--- src/rtl/epc_pkg.sv ---
// Shared types and constants for the EPC StoredCRC generator.
// Residue check hardware is built only with EPC_CRC_RESIDUE_CHECK_EN.
package epc_pkg;

   typedef enum logic [2:0] {
      IDLE,
      FETCH,
      LOAD,
      SHIFT,
      NEXT,
      FINISH
   } state_t;

   localparam logic [15:0] CRC16_PRESET  = 16'hFFFF;
   localparam logic [15:0] CRC16_POLY    = 16'h1021;
   localparam logic [15:0] CRC16_RESIDUE = 16'h1D0F;

   localparam int EPC_WORDS  = 33;
   localparam int PC_LEN_MSB = 15;
   localparam int PC_LEN_LSB = 11;

endpackage

--- src/rtl/crc16_serial_core.sv ---
// Bit-serial CRC-16 register, MSB-first, non-reflected.
module crc16_serial_core
   import epc_pkg::*;
#(
   parameter logic [15:0] PRESET = CRC16_PRESET,
   parameter logic [15:0] POLY   = CRC16_POLY
) (
   input  logic        CRC_clk,
   input  logic        reset,
   input  logic        load,
   input  logic        en,
   input  logic        din,
   output logic [15:0] crc
);

   logic fb;

   assign fb = crc[15] ^ din;

   always_ff @(posedge CRC_clk or posedge reset) begin
      if (reset) begin
         crc <= PRESET;
      end else if (load) begin
         crc <= PRESET;
      end else if (en) begin
         crc <= {crc[14:0], 1'b0} ^ (fb ? POLY : 16'h0000);
      end
   end

endmodule

--- src/rtl/epc_stored_crc_gen.sv ---
// Walks PC + EPC words through a serial CRC-16 and produces StoredCRC.
// Optional residue check over word 0: EPC_CRC_RESIDUE_CHECK_EN.
module epc_stored_crc_gen
   import epc_pkg::*;
#(
   parameter int          DATA_W     = 16,
   parameter int          ADDR_W     = 6,
   parameter logic [15:0] CRC_PRESET = CRC16_PRESET,
   parameter logic [15:0] CRC_POLY   = CRC16_POLY
) (
   input  logic              CRC_clk,
   input  logic              reset,
   input  logic              start,
   output logic              rd_en,
   output logic [ADDR_W-1:0] word_addr,
   input  logic [DATA_W-1:0] word_data,
   output logic              busy,
   output logic              done,
   output logic [DATA_W-1:0] stored_crc,
   output logic              crc_bit,
   output logic              crc_bit_en,
   input  logic              check_mode,
   output logic              crc_ok
);

   localparam int LEN_W = PC_LEN_MSB - PC_LEN_LSB + 1;

   state_t             state;
   state_t             nxt;
   logic [DATA_W-1:0]  sreg;
   logic [3:0]         bcnt;
   logic [LEN_W-1:0]   len;
   logic [ADDR_W-1:0]  last_addr;
   logic [15:0]        crc;
   logic               chk;
   logic               more;
   logic               go_res;
   logic               accept;

   assign accept     = (state == IDLE) && start;
   assign last_addr  = ADDR_W'(len) + ADDR_W'(1);
   assign more       = (word_addr != '0) && (word_addr < last_addr);
   assign go_res     = chk && (word_addr != '0);
   assign rd_en      = (state == FETCH);
   assign busy       = (state != IDLE);
   assign crc_bit_en = (state == SHIFT);
   assign crc_bit    = crc_bit_en & sreg[DATA_W-1];

   crc16_serial_core #(
      .PRESET (CRC_PRESET),
      .POLY   (CRC_POLY)
   ) u_core (
      .CRC_clk (CRC_clk),
      .reset   (reset),
      .load    (accept),
      .en      (crc_bit_en),
      .din     (sreg[DATA_W-1]),
      .crc     (crc)
   );

   always_ff @(posedge CRC_clk or posedge reset) begin
      if (reset) state <= IDLE;
      else       state <= nxt;
   end

   always_comb begin
      nxt = state;
      unique case (state)
         IDLE:   if (start) nxt = FETCH;
         FETCH:  nxt = LOAD;
         LOAD:   nxt = SHIFT;
         SHIFT:  if (bcnt == 4'd0) nxt = NEXT;
         NEXT:   nxt = (more || go_res) ? FETCH : FINISH;
         FINISH: nxt = IDLE;
         default: nxt = IDLE;
      endcase
   end

   always_ff @(posedge CRC_clk or posedge reset) begin
      if (reset) begin
         word_addr  <= '0;
         sreg       <= '0;
         bcnt       <= '0;
         len        <= '0;
         stored_crc <= '0;
         done       <= 1'b0;
      end else begin
         done <= 1'b0;
         unique case (state)
            IDLE: if (start) word_addr <= ADDR_W'(1);
            LOAD: begin
               sreg <= word_data;
               bcnt <= 4'd15;
               if (word_addr == ADDR_W'(1))
                  len <= word_data[PC_LEN_MSB:PC_LEN_LSB];
            end
            SHIFT: begin
               sreg <= {sreg[DATA_W-2:0], 1'b0};
               bcnt <= bcnt - 4'd1;
            end
            NEXT: begin
               if (more)        word_addr <= word_addr + ADDR_W'(1);
               else if (go_res) word_addr <= '0;
            end
            FINISH: begin
               done <= 1'b1;
               // a residue pass must not disturb the stored value
               if (!chk) stored_crc <= ~crc;
            end
            default: ;
         endcase
      end
   end

`ifdef EPC_CRC_RESIDUE_CHECK_EN
   always_ff @(posedge CRC_clk or posedge reset) begin
      if (reset) begin
         chk    <= 1'b0;
         crc_ok <= 1'b0;
      end else if (accept) begin
         chk    <= check_mode;
         crc_ok <= 1'b0;
      end else if (state == FINISH && chk) begin
         crc_ok <= (crc == CRC16_RESIDUE);
      end
   end
`else
   logic unused_check_mode;
   assign unused_check_mode = check_mode;
   assign chk               = 1'b0;
   assign crc_ok            = 1'b0;
`endif

endmodule

--- config.mk ---
export PLATFORM = asap7
export DESIGN_NAME = epc_stored_crc_gen
export DESIGN_NICKNAME = d
export VERILOG_FILES = /design/src/rtl/epc_pkg.sv /design/src/rtl/crc16_serial_core.sv /design/src/rtl/epc_stored_crc_gen.sv
export SDC_FILE = /design/constraint.sdc
export NUM_CORES = 1
export LEC_CHECK = 0
export ABC_AREA = 1
export BUFFER_PORTS_ARGS = -buffer_cell BUFx4_ASAP7_75t_R
export CORE_UTILIZATION = 45
export CORNER = BC
export CTS_CLUSTER_SIZE = 40
export DETAILED_ROUTE_END_ITERATION = 12
export GPL_TIMING_DRIVEN = 0
export HOLD_SLACK_MARGIN = 6.0
export PLACE_DENSITY = 0.66
export SLEW_MARGIN = 10
export SYNTH_ARGS = -nofsm -noshare
export SYNTH_HDL_FRONTEND = slang
export SYNTH_HIERARCHICAL = 1
export SYNTH_MINIMUM_KEEP_SIZE = 0
export SYNTH_SLANG_ARGS = --single-unit
--- constraint.sdc ---
# times in ps, capacitances in fF
create_clock -name CRC_clk -period 540 [get_ports CRC_clk]
set_input_delay 54 -clock CRC_clk [delete_from_list [all_inputs] [get_ports CRC_clk]]
set_output_delay 54 -clock CRC_clk [all_outputs]
set_load 5 [all_outputs]
==> metrics.md, run 1 <==
| Metric | Value |
|---|---|
| Finished Layout Cells | 557 |
| Combinational Power Share | 49.4% |
| HPWL after detailed placement | 654 um |
| N_diodes | 0 |
| Async SR Flop Fraction | 100% |
| Crit path kind | flip-flop to output port |
| Setup bufs post-CTS | 0 |
| Worst slew pin tran | 132 ps |
| GRT Total Usage | 7.09% |
| Post-cts resize count | 0 |
| Area grow syn2layout | 22.9% |
| Fin crit share | 54.8% |
| Placed Cells | 541 |
| Placeable Area | 108 um2 |
| Number of global-route vias before repair | 3053 |
| CTS Root Cell | BUFx2 |
| Max cap viols | 0 |
| Critical path required time | 486 ps |
| CP startpoint kind | flip-flop |
| Skew final | 3.98 ps |
| Clock Sink Count | 67 |
| Critical path arrival | 242 ps |
| Drt total wl | 861 um |
| Via count | 3332 |
| Seq cells post-synth | 67 |
| Maximum clock path buffer count | 2 |
| Setup TNS | 0 ps |
| H-tree depth | 3 |
| Total gr overflow | 0 |
| Power per cell area | 15300 nW/um2 |
| Seq pwr share | 37.1% |
| Hold slack | 18.9 ps |
| Die area | 159 um2 |
| Critical Path Fanout Max | 10 |
| Clock Latency Late Sink | 48 ps |
| Yosys cell types | 35 |
| Buffers added on ports | 45 |
| Post-CTS Hold Buffers | 0 |
| Maximum number of pins on one net before global-route repair | 38 |
| P_int | 0.000538 W |
| Clk slew on worst S/H paths | 28 ps |
| Sw Share | 43.5% |
| DRC Markers | 0 |
| Final hold vios | 0 |
| Syn. warnings | 33 |
| Share of cells above drive strength 1 | 21.4% |
| Status | complete, no violations |
| I/O Pins | 48 |
| Tot Pwr | 0.000953 W |
| Initial Util | 46.9% |
| Crit end category | output port |
| Clk pwr share | 13.6% |
| Seq/Total Area, Yosys | 50.2% |
| Mean area per synthesized cell | 0.143 um2 |
| Nets@finish | 496 |
| Final core utilization | 57.6% |
| RSZ-0062 raised after global routing | false |
| Die Y | 12.6 um |
| Max Slew Vio Count | 0 |
| First-pass GRT wire length | 1460 um |
| Max VDD drop | 4670 uV |
| Total CTS buffers | 9 |
| Minimum clock period | 296 ps |
| Die Wd | 12.6 um |
| CTS tree | built |
| Remaining antenna violation count | 0 |
| Pleak | 30.0 nW |
| Top FF cell, synth | DFFASRHQNx1 |
| Cells after Synth | 354 |
| Initial DRC count | 80 |
| Std-Cell Rows | 38 |
| Iteration count of the initial detailed-routing pass | 4 |
| Final setup fails | 0 |
| Synthesized area | 50.6 um2 |
| Hold crit path type | primary input to async pin |
| P_sw | 0.000415 W |
| Drt wl/cell | 1.55 um |
| Routed vias/inst | 5.98 |
| Slew HR | 58.8% |
| Max Fclk | 3380 MHz |
| Gpl congestion | 0.537 |
## cell usage after synthesis, types with 3 or more instances
cell,number,area share (%)
NOR2x1,40,6.9
INVx2,4,0.46
INVx3,3,0.43
AND2x2,6,1.0
INVx5,3,0.60
AO221x1,15,4.3
INVx1,77,6.7
BUFx3,3,0.52
BUFx2,4,0.58
AOI21x1,11,2.5
AND3x1,11,1.9
DFFASRHQNx1,67,50
NAND2x2,5,1.4
AO21x1,26,4.5
OAI21x1,12,2.8
AOI22x1,15,4.3
NAND2x1,29,5.0
## cell families after synthesis
| group | count (synthesis) | share of synthesized area, % |
|---|---|---|
| other cells | 3 | 0.259 |
| simple gates | 98 | 18.3 |
| xor+xnor | 2 | 0.662 |
| compound gates | 84 | 19.6 |
| buf+inv | 100 | 11.0 |
| flops | 67 | 50.2 |
## layout make-up
| cell class | count | area (um2) |
|---|---|---|
| Fill cell | 614 | 45.8 |
| Sequential cell | 67 | 25.4 |
| Multi-Input combinational cell | 184 | 19.6 |
| Timing Repair Buffer | 46 | 4.91 |
| Inverter | 89 | 4.34 |
| Tie cell | 68 | 2.97 |
| Tap cell | 76 | 2.22 |
| Clock buffer | 12 | 1.24 |
| Buffer | 11 | 1.22 |
| Clock inverter | 4 | 0.350 |
## per-stage QoR
stage,cell area [um2],setup slack (ps)
6_report,62.2,244
5_1_grt,62.2,233
4_1_cts,62.2,245
3_5_place_dp,60.6,299
3_3_place_gp,60.3,298
2_1_floorplan,53.5,321
## path summary, 6_finish.rpt
check | from | to | slack [ps] | depth (start not counted)
max | state[2] | crc_bit | 244 | 5
min | reset | stored_crc[8] | 19 | 2
max reg2reg | state[1] | u_core/crc[14] | 321 | 6
min reg2reg | u_core/crc[12] | u_core/crc[13] | 40 | 1
max in group asynchronous | reset | u_core/crc[12] | 445 | 2
min in group CRC_clk | word_data[0] | sreg[0] | 20 | 2
## sequential cells by signal, summed over array words and instances (netlist names)
signal      flops
word_addr       6
len             5
u_core/crc     16
done            1
state           3
stored_crc     16
bcnt            4
sreg           16
## cells in the final DEF, fill, tap and decap left out, types with 6 or more instances in the layout
master and n:
AND3x1 11, OAI21x1 12, NAND2x1 29, BUFx4 45, AOI21x1 11, AO221x1 15, AOI22x1 15, NOR2x1 40
AND2x2 6, BUFx2 13, TIEHIx1 67, AO21x1 26, INVx1 76, DFFASRHQNx1 67
## layer usage
metal  global-route usage, %  vias up  routed length, um
M2                      18.1     1840                388
M4                      2.32       35                 68
M3                      12.0      168                376
M6                         0        0                  0
M1                         -     1289                  -
M7                         0        -                  0
M5                      2.98        0                 28
## worst max-delay path: stages, from the launching register on
cell,delay (ps)
DFFASRHQNx1,68
INVx3,12
NOR2x1,34
BUFx3,32
AND3x1,22
BUFx4,22
## power groups by stage
stage	Sequential, W	Combinational (W)	Clock (W)
floorplan	0.000351	0.000391	0
global placement	0.000358	0.000468	0
detailed placement	0.000359	0.000472	0
CTS	0.000353	0.000474	0.000131
global route	0.000359	0.000494	0.000138
finish	0.000353	0.000471	0.000129
(Power assumes the default switching activity.)
==> run 2: changes to the inputs <==
Settings changed: PLACE_DENSITY 0.66 to 0.68.
Clock period 540 ps to 255 ps, I/O delays scaled along.
==> metrics.md, run 2 (synthesis gave the netlist of run 1 again) <==
| Metric | Value |
|---|---|
| HPWL after detailed placement | 650 um (was 654 um) |
| First-pass GRT wire length | 1480 um (was 1460 um) |
| Std-Cell Rows | 38 (unchanged) |
| Worst slew pin tran | 168 ps (was 132 ps) |
| Die Wd | 12.6 um (unchanged) |
| Hold Path Depth | 3 |
| Slowest cell on crit path | DFFASRHQNx1 (unchanged) |
| Crit end category | output port (unchanged) |
| Via count | 3471 (was 3332) |
| DRC Markers | 0 (unchanged) |
| H-tree depth | 3 (unchanged) |
| RSZ-0062 raised after global routing | false (unchanged) |
| I/O Pins | 48 (unchanged) |
| Placeable Area | 108 um2 (unchanged) |
| Final core utilization | 59.9% (was 57.6%) |
| Crit path kind | flip-flop to output port (unchanged) |
| CP startpoint kind | flip-flop (unchanged) |
| Slowest Stage Delay on Critical Path | 56 ps (was 68 ps) |
| Tot Pwr | 0.00202 W (was 0.000953 W) |
| Iteration count of the initial detailed-routing pass | 4 (unchanged) |
| FF/Latch Area | 25.4 um2 (unchanged) |
| Final hold vios | 0 (unchanged) |
| Reg-to-Reg Start | state[1] (unchanged) |
| Commonest non-fill, non-tap cell in the layout | INVx1 (unchanged) |
| Gpl congestion | 0.539 (was 0.537) |
| Max VDD drop | 10100 uV (was 4670 uV) |
| Max cap viols | 0 (unchanged) |
| Fin crit share | 95.9% |
| Setup ws final | 10.5 ps (was 244 ps) |
| Buffers added on ports | 45 (unchanged) |
| Maximum clock path buffer count | 2 (unchanged) |
| M3 Use GR | 13.4% (was 12.0%) |
| HP Start | word_data[13] |
| Power per cell area | 31300 nW/um2 (was 15300 nW/um2) |
| Total CTS buffers | 9 (unchanged) |
| Initial DRC count | 63 (was 80) |
| M2 Track Usage GR | 16.4% (was 18.1%) |
| Flop-to-flop setup slack | 38 ps (was 321 ps) |
| Status | complete, no violations (unchanged) |
| M4 Usage GRT | 2.49% (was 2.32%) |
| Maximum number of pins on one net before global-route repair | 52 (was 38) |
| Critical path arrival | 219 ps (was 242 ps) |
| Max Slew Vio Count | 0 (unchanged) |
| Skew final | 4.04 ps (was 3.98 ps) |
| Remaining antenna violation count | 0 (unchanged) |
| Clock Sink Count | 67 (unchanged) |
| Total gr overflow | 0 (unchanged) |
| Number of global-route vias before repair | 3243 (was 3053) |
| Grt peak-use layer | M2 (unchanged) |
| Final setup fails | 0 (unchanged) |
| Critical Path Fanout Max | 10 (unchanged) |
| Clk slew on worst S/H paths | 27 ps (was 28 ps) |
| CTS Root Cell | BUFx2 (unchanged) |
| Clock Latency Late Sink | 47 ps (was 48 ps) |
| N_diodes | 0 (unchanged) |
| Pleak | 31.2 nW (was 30.0 nW) |
| Nets@finish | 531 (was 496) |
| Area grow syn2layout | 27.7% (was 22.9%) |
| Initial Util | 46.9% (unchanged) |
| Die Y | 12.6 um (unchanged) |
| Area of the multi-input gates | 19.6 um2 (unchanged) |
| Minimum clock period | 245 ps |
| Cell depth of the worst flop-to-flop path | 6 (unchanged) |
| Critical path required time | 230 ps (was 486 ps) |
| Share of cells above drive strength 1 | 26.7% (was 21.4%) |
| Max Fclk | 4090 MHz |
| Hold crit path type | primary input to flip-flop (was primary input to async pin) |
| Routed vias/inst | 5.86 (was 5.98) |
| Setup TNS | 0 ps (unchanged) |
| Hold EP | sreg[13] |
| CTS tree | built (unchanged) |
| Drt wl/cell | 1.50 um (was 1.55 um) |
| R2r endpoint | u_core/crc[11] (was u_core/crc[14]) |
| DP Worst Slack | 42.2 ps (was 299 ps) |
| Top flop regs | sreg: 16 flops, stored_crc: 16 flops, u_core/crc: 16 flops (unchanged) |
| Slew HR | 47.4% (was 58.8%) |
| GRT Total Usage | 7.06% (was 7.09%) |
| Filler instances | 584 (was 614) |
| Post-cts resize count | 0 (unchanged) |
| Die area | 159 um2 (unchanged) |
| Commonest non-fill, non-tap cells in the layout | 76 x INVx1, 67 x DFFASRHQNx1, 67 x TIEHIx1 (unchanged) |
| Drt total wl | 889 um (was 861 um) |
| Crit-path cells | NOR2x1 > BUFx3 > AND3x1 > BUFx4 (was INVx3 > NOR2x1 > BUFx3 > AND3x1 > BUFx4) |
## run 2: changes by cell type in the layout (fill, tap and decap cells not counted)
cell          before  now
BUFx16f            1    0
BUFx3              3    5
INVx3              5    4
BUFx8              2    1
INVx5              5    4
CKINVDCx5p33       0    1
BUFx2             13   48
INVx4              1    2
## run 2: worst max-delay path by stage
stage	startpoint	end	slack [ps]	depth (start not counted)
2_1_floorplan	state[1]	u_core/crc[10]	52	6
5_1_grt	state[0]	crc_bit_en	1	4
4_1_cts	state[1]	crc_bit	5	4
3_5_place_dp	state[1]	u_core/crc[4]	42	6
6_report	state[1]	crc_bit	10	4
3_3_place_gp	state[2]	crc_bit	42	5
## run 2: area by class of cell
cell class,instances,area share (%)
clock buffers,12,1.76
inverters,89,6.72
clock inverters,4,0.902
plain buffers,11,1.89
well taps,76,3.43
tie cells,68,4.60
multi-input cells,184,30.2
flip-flops and latches,67,39.3
repair buffers,81,11.2
## run 2: where the power goes
group	internal, W	switching (W)	total (W)
clock network	0.000108	0.000153	0.000261
registers	0.000602	0.000141	0.000743
logic	0.000431	0.000588	0.00102
## run 2: per-layer routing
metal,routed length [um],share of wire (%)
M4,71,8.0
M6,0,0
M2,338,38
M7,0,0
M3,450,51
M5,28,3.1
## run 2: worst max-delay path: cells and delay by family (launching register included)
family,cells,cell delay (ps)
and+or+nand+nor,2,60
buffers and inverters,2,54
DFF,1,56
## run 2: what timing repair did
| item | 4_1_cts | 5_1_grt |
|---|---|---|
| hold buffers | 22 | 12 |
| cloned | 0 | 0 |
| setup buffers | 1 | 1 |
| endpoints found under the hold margin | 21 | 12 |
| endpoints found under the setup margin | 1 | 2 |
## run 2: stage by stage
| stage | hold WS, ps | instances | cell area (um2) |
|---|---|---|---|
| 2_1_floorplan | 26.1 | 419 | 53.5 |
| 3_3_place_gp | 39.5 | 540 | 60.3 |
| 3_5_place_dp | 39.7 | 540 | 60.3 |
| 4_1_cts | 6.71 | 579 | 63.7 |
| 5_1_grt | 6.16 | 592 | 64.7 |
| 6_report | 10.8 | 592 | 64.7 |
==> run 3: changes to the inputs <==
--- a/config.mk
+++ b/config.mk
@@ -13,3 +13,2 @@
 export DETAILED_ROUTE_END_ITERATION = 12
-export GPL_TIMING_DRIVEN = 0
 export HOLD_SLACK_MARGIN = 6.0
--- a/constraint.sdc
+++ b/constraint.sdc
@@ -4,2 +4,2 @@
 set_output_delay 25.5 -clock CRC_clk [all_outputs]
-set_load 5 [all_outputs]
+set_load 10 [all_outputs]
==> metrics.md, run 3 (synthesis gave the netlist of run 1 again) <==
| Metric | Value |
|---|---|
| Status | complete, no violations (unchanged) |
| Placeable Area | 108 um2 (unchanged) |
| Clk slew on worst S/H paths | 24 ps (was 27 ps) |
| Area grow syn2layout | 23.8% (was 27.7%) |
| Setup bufs post-CTS | 0 (was 1) |
| Worst slew pin tran | 134 ps (was 168 ps) |
| HP Start | word_data[9] (was word_data[13]) |
| Gpl congestion | 0.547 (was 0.539) |
| Initial Util | 46.9% (unchanged) |
| Remaining antenna violation count | 0 (unchanged) |
| Initial DRC count | 128 (was 63) |
| Crit end category | output port (unchanged) |
| Reg-to-Reg Start | state[1] (unchanged) |
| Top flop regs | sreg: 16 flops, stored_crc: 16 flops, u_core/crc: 16 flops (unchanged) |
| Bufs and invs on worst path | 2 (unchanged) |
| Commonest non-fill, non-tap cells in the layout | 77 x INVx1, 67 x DFFASRHQNx1, 67 x TIEHIx1 (was 76 x INVx1, 67 x DFFASRHQNx1, 67 x TIEHIx1) |
| Max Slew Vio Count | 0 (unchanged) |
| Critical Path Fanout Max | 19 (was 10) |
| Slew HR | 58.1% (was 47.4%) |
| Total gr overflow | 0 (unchanged) |
| Die area | 159 um2 (unchanged) |
| RSZ-0062 raised after global routing | false (unchanged) |
| Slowest Stage Delay on Critical Path | 59 ps (was 56 ps) |
| Setup TNS | 0 ps (unchanged) |
| Max cap viols | 0 (unchanged) |
| Skew final | 4.46 ps (was 4.04 ps) |
| CTS Root Cell | BUFx2 (unchanged) |
| Critical path required time | 230 ps (about the same) |
| DRC Markers | 0 (unchanged) |
| Buffers added on ports | 45 (unchanged) |
| Crit-path leading delay family | flip-flops (was simple AND/OR/NAND/NOR gates) |
| Final setup fails | 0 (unchanged) |
| I/O Pins | 48 (unchanged) |
| Number of global-route vias before repair | 3136 (was 3243) |
| Worst setup path startpoint | state[1] (unchanged) |
| CP startpoint kind | flip-flop (unchanged) |
| N_diodes | 0 (unchanged) |
| Die Wd | 12.6 um (unchanged) |
| Share of cells above drive strength 1 | 23.7% (was 26.7%) |
| Slowest cell on crit path | DFFASRHQNx1 (unchanged) |
| Clock Latency Late Sink | 46 ps (was 47 ps) |
| Via count | 3361 (was 3471) |
| HPWL after detailed placement | 618 um (was 650 um) |
| Clock Sink Count | 67 (unchanged) |
| Die Y | 12.6 um (unchanged) |
| Critical path arrival | 201 ps (was 219 ps) |
| H-tree depth | 3 (unchanged) |
| Final hold vios | 0 (unchanged) |
| Filler instances | 607 (was 584) |
| Std-Cell Rows | 38 (unchanged) |
| Placed cell area | 59.5 um2 (was 60.3 um2) |
| Max Fclk | 4410 MHz (was 4090 MHz) |
| First-pass GRT wire length | 1410 um (was 1480 um) |
| Minimum clock period | 227 ps (was 245 ps) |
| Cell area after layout | 62.7 um2 (was 64.7 um2) |
| Maximum number of pins on one net before global-route repair | 35 (was 52) |
| Commonest non-fill, non-tap cell in the layout | INVx1 (unchanged) |
| GRT Total Usage | 6.70% (was 7.06%) |
| Fin crit share | 88.9% (was 95.9%) |
| Iteration count of the initial detailed-routing pass | 4 (unchanged) |
| Drt wl/cell | 1.44 um (was 1.50 um) |
| Total CTS buffers | 9 (unchanged) |
| Drt total wl | 825 um (was 889 um) |
| Pleak | 29.4 nW (was 31.2 nW) |
| Maximum clock path buffer count | 2 (unchanged) |
| Flop-to-flop setup slack | 48 ps (was 38 ps) |
| CTS tree | built (unchanged) |
| Routed vias/inst | 5.87 (was 5.86) |
| Crit-path cells | INVx1 > AND3x4 > BUFx4 (was NOR2x1 > BUFx3 > AND3x1 > BUFx4) |
| Crit path kind | flip-flop to output port (unchanged) |
| Hold crit path type | primary input to flip-flop (unchanged) |
| Nets@finish | 512 (was 531) |
| Power per cell area | 32900 nW/um2 (was 31300 nW/um2) |
| Max VDD drop | 11500 uV (was 10100 uV) |
run 3: tightest hold or removal path: cells and delay by family:
family,cells,cell delay (ps)
buf+inv,2,27
compound gates,1,18
run 3: per-stage QoR:
stage	instances	worst slack [ps]	util, %	power (W)	hold slack, ps
final	573	28.2	58.0	0.00206	10.5
after global routing	573	21.7	58.0	0.00214	7.18
after CTS	571	28.9	57.9	0.00208	8.04
after detailed placement	533	52.1	55.0	0.00182	40.1
after global placement	533	53.6	55.0	0.00181	39.6
after floorplan	419	42.1	-	0.00167	26.1
run 3: final cells by class:
cell class                      instances  area [um2]  share of cell area, %
Clock inverter                          3       0.248                  0.395
Tie cell                               68        2.97                   4.75
Multi-Input combinational cell        184        19.6                   31.2
Inverter                               89        4.33                   6.91
Timing Repair Buffer                   73        6.75                   10.8
Clock buffer                           13        1.21                   1.93
Tap cell                               76        2.22                   3.54
Sequential cell                        67        25.4                   40.5
run 3: report_power, final:
| part | leakage [nW] | internal, W | switching, W |
|---|---|---|---|
| Sequential | 7.64 | 0.000601 | 0.000143 |
| Combinational | 20.7 | 0.000397 | 0.000670 |
| Clock | 1.04 | 0.000108 | 0.000144 |
run 3: routing by layer:
layer	up-vias	routed length, um	GRT usage [%]
M1	1320	-	-
M2	1841	327	15.4
M3	162	392	12.7
M4	38	72	2.24
M5	0	33	2.77
M6	0	0	0
M7	-	0	0
run 3: final timing paths:
check                                endpoint  cells after the start
worst min-delay path                  sreg[9]                      3
worst max-delay path               crc_bit_en                      3
worst min register to register  u_core/crc[4]                      1
max in group asynchronous            sreg[15]                      4
worst max register to register       state[0]                      6
min in group asynchronous       stored_crc[6]                      3
run 3: what timing repair did:
item,CTS,global route
resized for setup,0,0
endpoints found under the setup margin,0,0
endpoints found under the hold margin,21,5
hold buffers,22,2
